`src/rtl/keypad_pkg.sv`:
```
// keypad_pkg: shared types, widths and key-vector helpers for the keypad front end.
package keypad_pkg;
    localparam int KEY_W = 10;
    localparam int CODE_W = 4;
    localparam logic [KEY_W-1:0] KEY_NONE = '0;

    typedef enum logic [1:0] {IDLE, DB_PRESS, HELD, DB_RELEASE} state_t;

    function automatic logic is_onehot(input logic [KEY_W-1:0] v);
        return $onehot(v);
    endfunction

    function automatic logic [CODE_W-1:0] onehot_to_code(input logic [KEY_W-1:0] v);
        logic [CODE_W-1:0] c;
        c = '0;
        for (int i = 0; i < KEY_W; i++)
            if (v[i]) c = CODE_W'(i);
        return c;
    endfunction
endpackage

```
`src/rtl/sync_2ff.sv`:
```
// sync_2ff: two-flop synchroniser for asynchronous level inputs, cleared by rst.
module sync_2ff #(
    parameter int W = 1
) (
    input  logic         clk,
    input  logic         rst,
    input  logic [W-1:0] d,
    output logic [W-1:0] q
);
    logic [W-1:0] meta;

    always_ff @(posedge clk) begin
        if (rst) begin
            meta <= '0;
            q    <= '0;
        end else begin
            meta <= d;
            q    <= meta;
        end
    end
endmodule

```
`src/rtl/keypad_debounce.sv`:
```
// keypad_debounce: synchronise and debounce a 10-key pad into one clean press event per key press.
// Defining KEYPAD_REPEAT_EN adds auto-repeat strobes while a valid key stays held.
module keypad_debounce
    import keypad_pkg::*;
#(
    parameter int DEBOUNCE_CYC = 20
`ifdef KEYPAD_REPEAT_EN
    ,
    parameter int REPEAT_DELAY = 500,
    parameter int REPEAT_PERIOD = 200
`endif
) (
    input  logic              clk,
    input  logic              rst,
    input  logic [KEY_W-1:0]  key_raw,
    output logic [KEY_W-1:0]  key_onehot,
    output logic [CODE_W-1:0] key_code,
    output logic              key_valid,
    output logic              key_error
);
    localparam int CW = $clog2(DEBOUNCE_CYC + 1);
    localparam logic [CW-1:0] CNT_MAX = CW'(DEBOUNCE_CYC - 1);

    logic [KEY_W-1:0] s, cand;
    logic [CW-1:0]    cnt;
    state_t           state;

`ifdef KEYPAD_REPEAT_EN
    localparam int RW = $clog2(REPEAT_DELAY + 1);
    localparam logic [RW-1:0] RPT_MAX = RW'(REPEAT_DELAY - 1);
    localparam logic [RW-1:0] RPT_RELOAD = RW'(REPEAT_DELAY - REPEAT_PERIOD);
    logic [RW-1:0] rcnt;
`endif

    sync_2ff #(.W(KEY_W)) u_sync (.clk(clk), .rst(rst), .d(key_raw), .q(s));

    always_ff @(posedge clk) begin
        if (rst) begin
            state      <= IDLE;
            cnt        <= '0;
            cand       <= KEY_NONE;
            key_onehot <= KEY_NONE;
            key_code   <= '0;
            key_valid  <= 1'b0;
            key_error  <= 1'b0;
`ifdef KEYPAD_REPEAT_EN
            rcnt       <= '0;
`endif
        end else begin
            key_valid <= 1'b0;
            key_error <= 1'b0;
`ifdef KEYPAD_REPEAT_EN
            rcnt      <= '0;
`endif
            case (state)
                IDLE: if (s != KEY_NONE) begin
                    cand  <= s;
                    cnt   <= '0;
                    state <= DB_PRESS;
                end
                DB_PRESS: if (s == KEY_NONE) begin
                    cnt   <= '0;
                    state <= IDLE;
                end else if (s != cand) begin
                    cand <= s;
                    cnt  <= '0;
                end else if (cnt == CNT_MAX) begin
                    cnt   <= '0;
                    state <= HELD;
                    // a multi-key chord still parks in HELD so it cannot re-fire until fully released
                    if (is_onehot(cand)) begin
                        key_onehot <= cand;
                        key_code   <= onehot_to_code(cand);
                        key_valid  <= 1'b1;
                    end else begin
                        key_error <= 1'b1;
                    end
                end else begin
                    cnt <= cnt + 1'b1;
                end
                HELD: if (s == KEY_NONE) begin
                    cnt   <= '0;
                    state <= DB_RELEASE;
                end
`ifdef KEYPAD_REPEAT_EN
                else if (key_onehot != KEY_NONE) begin
                    rcnt      <= (rcnt == RPT_MAX) ? RPT_RELOAD : rcnt + 1'b1;
                    key_valid <= (rcnt == RPT_MAX);
                end
`endif
                DB_RELEASE: if (s != KEY_NONE) begin
                    cnt   <= '0;
                    state <= HELD;
                end else if (cnt == CNT_MAX) begin
                    cnt        <= '0;
                    key_onehot <= KEY_NONE;
                    state      <= IDLE;
                end else begin
                    cnt <= cnt + 1'b1;
                end
                default: state <= IDLE;
            endcase
        end
    end
endmodule

```
`config.mk`:
```
export PLATFORM = ihp-sg13g2
export DESIGN_NAME = keypad_debounce
export DESIGN_NICKNAME = d
export VERILOG_FILES = /design/src/rtl/keypad_pkg.sv /design/src/rtl/sync_2ff.sv /design/src/rtl/keypad_debounce.sv
export SDC_FILE = /design/constraint.sdc
export NUM_CORES = 1
export LEC_CHECK = 0
export BUFFER_PORTS_ARGS = -buffer_cell sg13g2_buf_1
export CAP_MARGIN = 40
export CORE_UTILIZATION = 60
export DETAILED_ROUTE_END_ITERATION = 10
export GPL_TIMING_DRIVEN = 0
export PLACE_DENSITY = 0.83
export SETUP_SLACK_MARGIN = 0.3
export SYNTH_ARGS = -nofsm -noshare
export SYNTH_HDL_FRONTEND = slang
export SYNTH_SLANG_ARGS = --single-unit
```
`constraint.sdc`:
```
create_clock -name clk -period 4.5 [get_ports clk]
set_clock_uncertainty 0.15 [all_clocks]
set_input_delay 0.45 -clock clk [delete_from_list [all_inputs] [get_ports clk]]
set_output_delay 0.45 -clock clk [all_outputs]
set_load 0.02 [all_outputs]
```
==> key figures, run 1 <==
Drt
  – Pre-Repair DR Iteration Count: 4
  – DR WL Metal3: approximately 3300 um
  – DR vias/cell: 5.471
  – Post-DRT Antenna Nets: 0
  – Final wirelength: ~8000 um
  – DRC: 0
  – Routed length on Metal2: 4504 um
  – Metal4 WL: slightly below 400 um
  – Via count: approximately 2,200
  – Wire per inst: about 21 um
  – Starting DRT DRC Count: roughly 120
  – Top Layer Used: Metal4

Global routing
  – Total GRT Usage: 7.279%
  – Number of global-route vias before repair: around 2,200
  – First-pass GRT wire length: 13,310 um
  – Largest net degree at the start of global routing: 9
  – GRT overflow: 0
  – Initial antenna violation count: 0

Timing
  – Fmax: ~460 MHz
  – Setup violators final: 0
  – Final setup TNS: 0 ns
  – Slew of the pin with the lowest slew margin: 0.2866 ns
  – Max-fanout violation count: 0
  – Final hold vios: 0
  – Final min period: approximately 2.2 ns
  – Final worst path period share: approximately 48%
  – RSZ-0062 raised after global routing: no
  – Relative slew margins: 88.57%
  – Final Slew Violations: 0

Place
  – Cells after DPL: between 300 and 400
  – Routability congestion estimate: roughly 0.47
  – Detailed Place HPWL: ~6400 um
  – IO buf count: 26

Min path
  – Hold path endpoint: u_sync.q[5]
  – Worst hold-check path type: flop to flop
  – WHS Path Cells: 1
  – Hold_sp: u_sync.meta[5]

Synthesis
  – Top cell type's share of synthesized area: 48.84%
  – Mapped Cells: 287
  – Sequential area share after synthesis: about half
  – Most used DFF post-synth: dfrbpq_1
  – Yosys reg bits: between 50 and 60
  – Mapped Avg Cell Area: roughly 19 um2
  – Post-Syn Area: 0.005316 mm2
  – Synth warn: 1
  – Area leader, netlist: dfrbpq_1
  – Distinct cells, synth: 36
  – Ranking of synthesized cells by area: dfrbpq_1 49%, nor2b_1 6.3%, mux2_1 4.8%

Worst setup path
  – Critical path buffer and inverter count: 5
  – CP required: around 4.5 ns
  – FF-to-FF End: key_onehot[2]
  – Delay-heaviest family, CP: buffers and inverters
  – R2r startpoint: cand[6]
  – Worst setup EP type: flop
  – CP Class: flop to flop
  – Worst Reg-to-Reg Cells: 11
  – Max FO, Critical Path: 8
  – Flop2flop setup slack: 2.33 ns
  – CP arrival: approximately 2.1 ns
  – Startpoint types: flop
  – Max stage delay on crit path: 0.25 ns
  – CP max-delay cell: nand4_1
  – Cell breakdown of the critical path: buf_16, buf_1, xor2_1, nor4_1, nand4_1, or3_1, a221oi_1, buf_4, buf_16, buf_1, o21ai_1

CTS
  – Post-CTS Setup Bufs: 0
  – CTS tree: done
  – PostCTS Resize Cnt: 0
  – Clock slew at reported path FFs: 0.05 ns
  – TritonCTS Buffers: 9
  – H-tree Lvls: 3
  – Worst skew pair latency: approximately 0.24 ns
  – Hold_buf cts: 0
  – Clk root buf: buf_4
  – CTS sink cnt: 53
  – Worst-case clock buffer depth: 2

Floorplan
  – Initial Util: between 60% and 70%
  – Rows: 24
  – Die Area: between 0.015 and 0.02 mm2
  – Tap Cells: 0
  – Die width: about 130 um
  – Core Area: roughly 0.0085 mm2
  – # IOs: 28
  – DIE HEIGHT: ~130 um

Final layout
  – Nets: about 410
  – Final core utilization: between 70 and 80%
  – Layout cell share with drive strength beyond 1: ~8.6%
  – Final std cells w/o fill: 395
  – Synthesis-to-layout area growth: 15.87%
  – Ant diodes: 0
  – Layout fillers: 397

Power
  – Worst IR Drop VDD: ~1400 uV
  – Leak Pwr: 179.9 nW
  – Pwr Density: 151.2 mW/mm2

Run
  – Max Cap Viol: 0

Run status
  – Status: complete, no violations
-- logic make-up after synthesis --
family | Yosys count | synth area share, %
other cells | 1 | 0.1365
xor+xnor | 18 | 4.915
flops | 53 | 48.84
buf+inv | 34 | 10.20
compound gates | 35 | 6.518
simple gates | 130 | 23.86
mux | 16 | 5.529
-- final cells by class --
type,instances,area [um2],area share [%]
plain buffers,24,488.1,7.923
repair buffers,44,319.3,5.184
clock inverters,3,16.33,0.2651
clock buffers,9,130.6,2.121
multi-input cells,199,2170,35.23
flip-flops and latches,53,2596,42.15
inverters,10,54.43,0.8837
tie cells,53,384.7,6.244
-- cell usage after synthesis, types with 5 or more instances --
master     n
mux2_1    14
nor2b_1   37
nand2_1   19
nand3_1    5
xor2_1    13
nor4_1     6
buf_8      6
nor3_1     8
buf_1      8
dfrbpq_1  53
nand3b_1   5
inv_1     10
a21oi_1   12
xnor2_1    5
nand4_1   14
nor2_1    13
o21ai_1   16
buf_16     5
-- per-layer routing --
| layer | global-route usage [%] | vias up |
|---|---|---|
| Metal3 | 10.52 | 66 |
| Metal4 | 0 | 0 |
| Metal1 | - | 1192 |
| Metal5 | 0 | - |
| Metal2 | 19.71 | 903 |
-- where the power goes --
group	internal, W	switching, W	total [W]
Clock	0.0000758	0.0000995	0.000175
Sequential	0.000648	0.00000513	0.000653
Combinational	0.0000509	0.0000519	0.000103
-- stage by stage --
stage	cell area (um2)	total power, W	hold WS [ns]	setup WS (ns)
floorplan	5694	0.0007415	0.09636	2.970
global placement	5882	0.0007547	0.09720	2.726
detailed placement	6013	0.0007631	0.09776	2.363
CTS	6160	0.0009361	0.1113	2.343
global route	6160	0.0009667	0.1205	2.169
finish	6160	0.0009315	0.1115	2.333
-- cells in the final DEF (no fill, tap or decap), types with 13 or more instances in the layout --
cell type / instances
nand4_1: 14
nor2b_1: 37
nand2_1: 19
nor2_1: 13
inv_1: 13
xor2_1: 13
buf_1: 52
mux2_1: 14
o21ai_1: 16
dfrbpq_1: 53
tiehi: 53
-- worst reg2reg max path, stage delays in order (launching register included) --
cell and delay [ns]:
dfrbpq_1 0.22, buf_16 0.09, buf_1 0.18, xor2_1 0.15
nor4_1 0.17, nand4_1 0.25, or3_1 0.20, a221oi_1 0.12
buf_4 0.17, buf_16 0.08, buf_1 0.16, o21ai_1 0.11
-- worst max path at each step --
stage	from	endpoint	slack [ns]	cells after the start
after CTS	cand[6]	key_onehot[2]	2.34	11
after global placement	cnt[0]	key_code[3]	2.73	7
after global routing	cand[6]	key_onehot[2]	2.17	11
final	cand[6]	key_onehot[2]	2.33	11
after floorplan	cand[8]	key_code[0]	2.97	8
after detailed placement	cand[6]	key_onehot[6]	2.36	11
-- sequential cells by signal, indices dropped and copies added (netlist names) --
register,cells
state,2
cnt,5
key_error,1
u_sync.meta,10
cand,10
key_valid,1
u_sync.q,10
key_code,4
key_onehot,10
Note: power is estimated with default switching activity, not from simulation.
==> inputs of run 2 (changes only) <==
--- a/config.mk
+++ b/config.mk
@@ -5,12 +5,13 @@
 export SDC_FILE = /design/constraint.sdc
 export NUM_CORES = 1
 export LEC_CHECK = 0
+export ABC_AREA = 1
 export BUFFER_PORTS_ARGS = -buffer_cell sg13g2_buf_1
 export CAP_MARGIN = 40
-export CORE_UTILIZATION = 60
+export CORE_UTILIZATION = 58
 export DETAILED_ROUTE_END_ITERATION = 10
 export GPL_TIMING_DRIVEN = 0
-export PLACE_DENSITY = 0.83
+export PLACE_DENSITY = 0.81
 export SETUP_SLACK_MARGIN = 0.3
 export SYNTH_ARGS = -nofsm -noshare
 export SYNTH_HDL_FRONTEND = slang
==> constraint.sdc (replaced) <==
create_clock -name clk -period 2.2 [get_ports clk]
set_clock_uncertainty 0.15 [all_clocks]
set_input_delay 0.22 -clock clk [delete_from_list [all_inputs] [get_ports clk]]
set_output_delay 0.22 -clock clk [all_outputs]
set_load 0.02 [all_outputs]
==> run 2 against run 1 <==
- sequential cell count did not move
- first-iteration DRC count rose by 23%
- cell area fell by 7.8%
- setup slack got worse by 1.9 ns
- total power rose by 120%
==> key figures, run 2 <==
Floorplan
  – Core Area: just under 0.008 mm2
  – Die Area: about 0.016 mm2
  – Tap Cells: 0
  – DIE HEIGHT: ~130 um
  – # IOs: 28
  – Rows: 23
  – Die width: 125.0 um
  – Initial Util: between 60% and 70%

Drt
  – DR vias/cell: 5.376
  – Wire per inst: between 15 and 20 um
  – Starting DRT DRC Count: 142
  – Pre-Repair DR Iteration Count: 4
  – Final wirelength: around 7500 um
  – Via count: roughly 2,200
  – DRC: 0
  – Post-DRT Antenna Nets: 0

Final layout
  – Design area: roughly 0.0057 mm2
  – Most common cell after layout, fill and taps aside: tiehi
  – Nets: approximately 420
  – Layout cell share with drive strength beyond 1: under 10%
  – Layout fillers: ~370
  – Synthesis-to-layout area growth: 20.85%
  – Ant diodes: 0
  – Most frequent cells in the layout: 53 x tiehi, 51 x dfrbpq_1, 48 x nand2_1, 45 x buf_1, 33 x nor2b_1

Global routing
  – Initial antenna violation count: 0
  – Largest net degree at the start of global routing: 9
  – First-pass GRT wire length: approximately 13,000 um
  – Total GRT Usage: under 10%
  – GRT Metal3 Usage: between 10% and 20%
  – GR Util Metal2: a little under a fifth
  – GRT overflow: 0
  – Number of global-route vias before repair: about 2,200
  – Metal4 Resource Use GR: 0.2750%
  – GR peak layer: Metal2

Synthesis
  – Mapped Avg Cell Area: 15.93 um2
  – Distinct cells, synth: 25
  – Simple-Gate Fraction of Synth Area: between 30% and 40%
  – Synth warn: 1
  – Largest family of logic cells by synthesized area: simple AND/OR/NAND/NOR gates
  – Area leader, netlist: dfrbpq_1
  – Commonest cells post-synth: 53 x dfrbpq_1, 48 x nand2_1, 33 x nor2b_1
  – Mux cell area share after synthesis: 0%
  – Yosys reg bits: between 50 and 60
  – Most numerous cell in the Yosys netlist: dfrbpq_1
  – Ranking of synthesized cells by area: dfrbpq_1 55%, nand2_1 7.4%, nor2b_1 6.4%
  – Most used DFF post-synth: dfrbpq_1
  – Post-Syn Area: approximately 0.0047 mm2
  – Top cell type's share of synthesized area: around 55%
  – Mapped Cells: slightly below 300
  – XOR/XNOR share of the synthesized area: 3.089%
  – Sequential area share after synthesis: 55.25%
  – Compound-Gate Fraction of Synth Area: ~6.3%

Place
  – Routability congestion estimate: ~0.47
  – Detailed Place HPWL: between 5000 and 6000 um
  – IO buf count: 27
  – Placed cell area: about 0.0053 mm2

Worst setup path
  – CP arrival: 1.70 ns
  – Critical path buffer and inverter count: 2
  – Max FO, Critical Path: 8
  – R2r startpoint: cand[1]
  – Delay-heaviest family, CP: simple AND/OR/NAND/NOR gates
  – Critical Path Stages: 16
  – CP required: between 2 and 2.5 ns
  – Flop2flop setup slack: between 0.4 and 0.5 ns
  – CP max-delay cell: dfrbpq_1
  – Worst Reg-to-Reg Cells: 16
  – Max stage delay on crit path: 0.25 ns
  – Top cell by count, worst path: nand2_2
  – FF-to-FF End: key_onehot[2]
  – CP Class: flop to flop
  – Cell breakdown of the critical path: inv_2, nand2_2, nand2_2, nand2_1, nand3_1, nand2_2, nand2_2, nand2_1, nand2_1, nor2_2, nand3_1, nand2_2, nand2_2, buf_2, nand2b_1, nor2b_1
  – Startpoint types: flop
  – Worst setup EP type: flop

Timing
  – Final setup TNS: 0 ns
  – Final hold vios: 0
  – RSZ-0062 raised after global routing: yes
  – Relative slew margins: between 80% and 90%
  – Final Slew Violations: 0
  – Fmax: approximately 570 MHz
  – Setup violators final: 0
  – Max-fanout violation count: 0
  – Final min period: between 1.5 and 2 ns
  – Slew of the pin with the lowest slew margin: roughly 0.36 ns
  – Final worst path period share: around four fifths

CTS
  – CTS sink cnt: 53
  – TritonCTS Buffers: 9
  – Worst skew pair latency: around 0.23 ns
  – Worst-case clock buffer depth: 2
  – Clock slew at reported path FFs: approximately 0.05 ns
  – CTS tree: done
  – Clk root buf: buf_4
  – H-tree Lvls: 3

Min path
  – WHS Path Cells: 3
  – Hold path endpoint: u_sync.q[9]
  – Hold_sp: rst
  – Worst hold-check path type: input pin to flop

Run
  – Max Cap Viol: 0

Run status
  – Status: complete, no violations

Power
  – Leak Pwr: between 150 and 200 nW
  – Worst IR Drop VDD: 5685 uV
  – Pwr Density: 357.9 mW/mm2
[run 2: changes by cell type after synthesis, sizes merged, moves of 4 or more]
cell    previous run  this run
nor2              13        21
nor4               9         4
nand4             14         3
nand3              5        22
nor2b             37        33
nand2b             4        13
nand2             20        56
xor2              13         3
mux2              16         0
buf               24         8
nor3               8        14
a21oi             12        16
inv               10        21
nand3b             5         0
[run 2: routing by layer]
layer,routed length (um),vias up
Metal3,3060,75
Metal1,-,1174
Metal2,3907,937
Metal5,13,-
Metal4,475,2
[run 2: area by class of cell]
| class | count | area, um2 | area share [%] |
|---|---|---|---|
| Sequential cell | 53 | 2600 | 45.78 |
| Clock buffer | 9 | 130.6 | 2.300 |
| Buffer | 8 | 58.06 | 1.022 |
| Clock inverter | 3 | 16.33 | 0.2875 |
| Tie cell | 53 | 384.7 | 6.773 |
| Timing Repair Buffer | 48 | 440.9 | 7.764 |
| Multi-Input combinational cell | 212 | 1925 | 33.90 |
| Inverter | 21 | 123.4 | 2.173 |
[run 2: power breakdown]
| group | internal, W | switching (W) |
|---|---|---|
| registers | 0.00136 | 0.0000399 |
| clock network | 0.000155 | 0.000192 |
| logic | 0.000109 | 0.000176 |
| total | 0.00162 | 0.000409 |
[run 2: worst max-delay path by stage]
stage	slack, ns	start	endpoint
after global routing	0.30	cand[1]	key_onehot[5]
after CTS	0.40	cand[7]	key_onehot[2]
after floorplan	0.71	cand[1]	key_onehot[1]
final	0.46	cand[1]	key_onehot[2]
after detailed placement	0.42	cand[7]	key_onehot[2]
after global placement	0.50	cand[7]	key_onehot[1]
[run 2: metrics by stage]
stage | utilization [%] | hold slack, ns | setup WS (ns) | power [W] | std cells
floorplan | - | 0.09636 | 0.7137 | 0.001610 | 347
global placement | 67.93 | 0.09772 | 0.5027 | 0.001663 | 374
detailed placement | 68.86 | 0.1008 | 0.4153 | 0.001680 | 384
CTS | 72.86 | 0.09394 | 0.3973 | 0.002037 | 406
global route | 73.17 | 0.08877 | 0.2999 | 0.002122 | 407
finish | 73.17 | 0.09537 | 0.4561 | 0.002033 | 407
[run 2: cell families (layout without fill, tap and decap cells)]
| family | count (synthesis) | in the layout |
|---|---|---|
| other cells | 1 | 53 |
| compound gates | 32 | 32 |
| buf+inv | 29 | 89 |
| flops | 53 | 53 |
| simple gates | 170 | 170 |
| xor+xnor | 10 | 10 |
[run 2: worst min-delay path, delay by kind of cell]
family	cells	cell delay (ns)
buffers and inverters	2	0.18
and+or+nand+nor	1	0.03
[run 2: what timing repair did]
item | CTS | global route
setup buffers | 0 | 1
resized for setup | 0 | 4
hold endpoints to repair | 10 | 0
hold buffers | 10 | 0
endpoints found under the setup margin | 0 | 8
==> inputs of run 3 (changes only) <==
--- a/config.mk
+++ b/config.mk
@@ -5,10 +5,10 @@
 export SDC_FILE = /design/constraint.sdc
 export NUM_CORES = 1
 export LEC_CHECK = 0
-export ABC_AREA = 1
+export ABC_AREA = 0
 export BUFFER_PORTS_ARGS = -buffer_cell sg13g2_buf_1
 export CAP_MARGIN = 40
-export CORE_UTILIZATION = 58
+export CORE_UTILIZATION = 59
 export DETAILED_ROUTE_END_ITERATION = 10
 export GPL_TIMING_DRIVEN = 0
 export PLACE_DENSITY = 0.81
==> constraint.sdc (replaced) <==
create_clock -name clk -period 1.7 [get_ports clk]
set_clock_uncertainty 0.15 [all_clocks]
set_input_delay 0.17 -clock clk [delete_from_list [all_inputs] [get_ports clk]]
set_output_delay 0.17 -clock clk [all_outputs]
set_load 0.02 [all_outputs]
==> run 3 against run 2 <==
- combinational power is 35% higher
- global-route usage is 0.48 points higher
- clock power is 40% higher
- sequential power is 24% higher
- setup slack worse by 0.44 ns
- via count is 9.8% higher
- hold slack better by 0.016 ns
- sequential cell count stayed put
- cell area is 23% higher
==> key figures, run 3 (synthesized netlist as in run 1, its figures left out) <==
Run status
  – Status: complete, no violations

Timing
  – Final min period: approximately 1.7 ns
  – Slew of the pin with the lowest slew margin: 0.2049 ns
  – Final hold vios: 0
  – Final Slew Violations: 0
  – RSZ-0062 raised after global routing: yes
  – Setup violators final: 0
  – Relative slew margins: between 90% and 100%
  – Hold_ws: between 0.1 and 0.15 ns
  – Max-fanout violation count: 0
  – Final worst path period share: between 90% and 100%
  – Fmax: between 500 and 600 MHz

Drt
  – Starting DRT DRC Count: 133
  – Routed length on Metal2: roughly 5300 um
  – Pre-Repair DR Iteration Count: 4
  – Top Layer Used: Metal5
  – DRC: 0
  – Via count: between 2,000 and 2,500
  – Final wirelength: 9247 um
  – Post-DRT Antenna Nets: 0
  – DR vias/cell: between 5 and 6
  – DR WL Metal3: around 3500 um
  – Wire per inst: between 20 and 25 um
  – Metal4 WL: between 400 and 500 um

Floorplan
  – Initial Util: about three fifths
  – Die Area: 0.01688 mm2
  – Core Area: roughly 0.0086 mm2
  – Rows: 24
  – Tap Cells: 0
  – DIE HEIGHT: approximately 130 um
  – Die width: approximately 130 um
  – # IOs: 28

Worst setup path
  – Worst setup EP type: flop
  – Worst Reg-to-Reg Cells: 10
  – Cell breakdown of the critical path: buf_8, buf_4, inv_1, xnor2_1, and4_1, nor2_2, a221oi_1, buf_4, buf_8, mux2_1
  – CP arrival: about 1.7 ns
  – CP required: 1.66 ns
  – CP max-delay cell: and4_1
  – Max FO, Critical Path: 8
  – Startpoint types: flop
  – Delay-heaviest family, CP: buffers and inverters
  – FF-to-FF End: key_code[2]
  – R2r startpoint: cand[5]
  – CP Class: flop to flop
  – Max stage delay on crit path: roughly 0.22 ns
  – Flop2flop setup slack: 0.01 ns
  – Critical path buffer and inverter count: 5

Global routing
  – GRT overflow: 0
  – Initial antenna violation count: 0
  – Number of global-route vias before repair: roughly 2,300
  – Total GRT Usage: approximately 7.5%
  – First-pass GRT wire length: around 15,000 um
  – Largest net degree at the start of global routing: 9

Run
  – Max Cap Viol: 0

Place
  – Detailed Place HPWL: ~6300 um
  – Routability congestion estimate: approximately 0.48
  – IO buf count: 26

CTS
  – H-tree Lvls: 3
  – CTS sink cnt: 53
  – CTS tree: done
  – Worst skew pair latency: 0.23 ns
  – TritonCTS Buffers: 9
  – Clk root buf: buf_4
  – Clock slew at reported path FFs: approximately 0.05 ns
  – Worst-case clock buffer depth: 2

Final layout
  – Most frequent cells in the layout: 66 x buf_1, 53 x tiehi, 45 x dfrbpq_1, 37 x nor2b_1, 19 x nand2_1
  – Layout cell share with drive strength beyond 1: approximately 16%
  – Nets: between 400 and 500
  – Synthesis-to-layout area growth: 31.23%
  – Most common cell after layout, fill and taps aside: buf_1
  – Ant diodes: 0
  – Layout fillers: between 300 and 400

Min path
  – Hold path endpoint: u_sync.q[3]
  – Hold_sp: u_sync.meta[3]
  – WHS Path Cells: 1
  – Worst hold-check path type: flop to flop

Power
  – Final Power: ~0.0026 W
  – Worst IR Drop VDD: 3041 uV
  – Leak Pwr: between 150 and 200 nW
  – Pwr Density: between 300 and 400 mW/mm2
run 3: cell types whose count changed in the layout (fill, tap and decap cells not counted), moves of 7 or more:
cell | previous run | this run
mux2_1 | 0 | 14
inv_1 | 21 | 13
nand4_1 | 3 | 14
nand3_1 | 22 | 5
nand2_1 | 48 | 19
buf_16 | 0 | 11
buf_8 | 0 | 11
xor2_1 | 3 | 13
nand2_2 | 8 | 1
buf_2 | 1 | 10
nor2_1 | 20 | 9
buf_1 | 45 | 66
run 3: how the worst max path moves through the flow:
stage | start | endpoint | depth (start not counted)
6_report | cand[5] | key_code[2] | 10
5_1_grt | cand[8] | key_code[2] | 10
4_1_cts | cand[8] | key_code[2] | 10
3_5_place_dp | cand[6] | cand[5] | 10
3_3_place_gp | cnt[3] | key_code[2] | 7
2_1_floorplan | cand[2] | key_code[0] | 8
run 3: layout make-up:
type / instances / area (um2) / share of cell area [%]
plain buffers: 24 / 499.0 / 7.152
clock buffers: 12 / 152.4 / 2.185
clock inverters: 3 / 16.33 / 0.2341
inverters: 10 / 54.43 / 0.7802
multi-input cells: 199 / 2230 / 31.96
flip-flops and latches: 53 / 2611 / 37.43
tie cells: 53 / 384.7 / 5.514
repair buffers: 85 / 1029 / 14.75
run 3: report_power, final:
part,internal [W],switching (W),total (W)
clock network,0.000220,0.000265,0.000486
registers,0.00172,0.0000141,0.00173
logic,0.000219,0.000165,0.000384
run 3: layer usage:
layer / global-route usage, % / vias to the layer above
Metal1: - / 1274
Metal2: 21.20 / 1041
Metal3: 10.18 / 85
Metal4: 0.1101 / 2
Metal5: 0 / -
run 3: timing repair:
item	CTS	global route
hold endpoints to repair	10	0
endpoints found under the setup margin	33	31
hold buffers	10	0
setup buffers	19	12
pin swaps	19	19
resized for setup	40	16
cloned	0	0
run 3: metrics by stage:
step	util (%)	instance area, um2	std cells	setup TNS [ns]	setup WS [ns]
6_report	81.32	6976	439	0	0.01146
5_1_grt	81.32	6976	439	-0.8907	-0.07638
4_1_cts	79.27	6800	427	0	0.009247
3_5_place_dp	70.18	6020	383	-6.971	-0.3670
3_3_place_gp	68.65	5890	365	-0.4028	-0.04850
2_1_floorplan	-	5701	339	0	0.1882
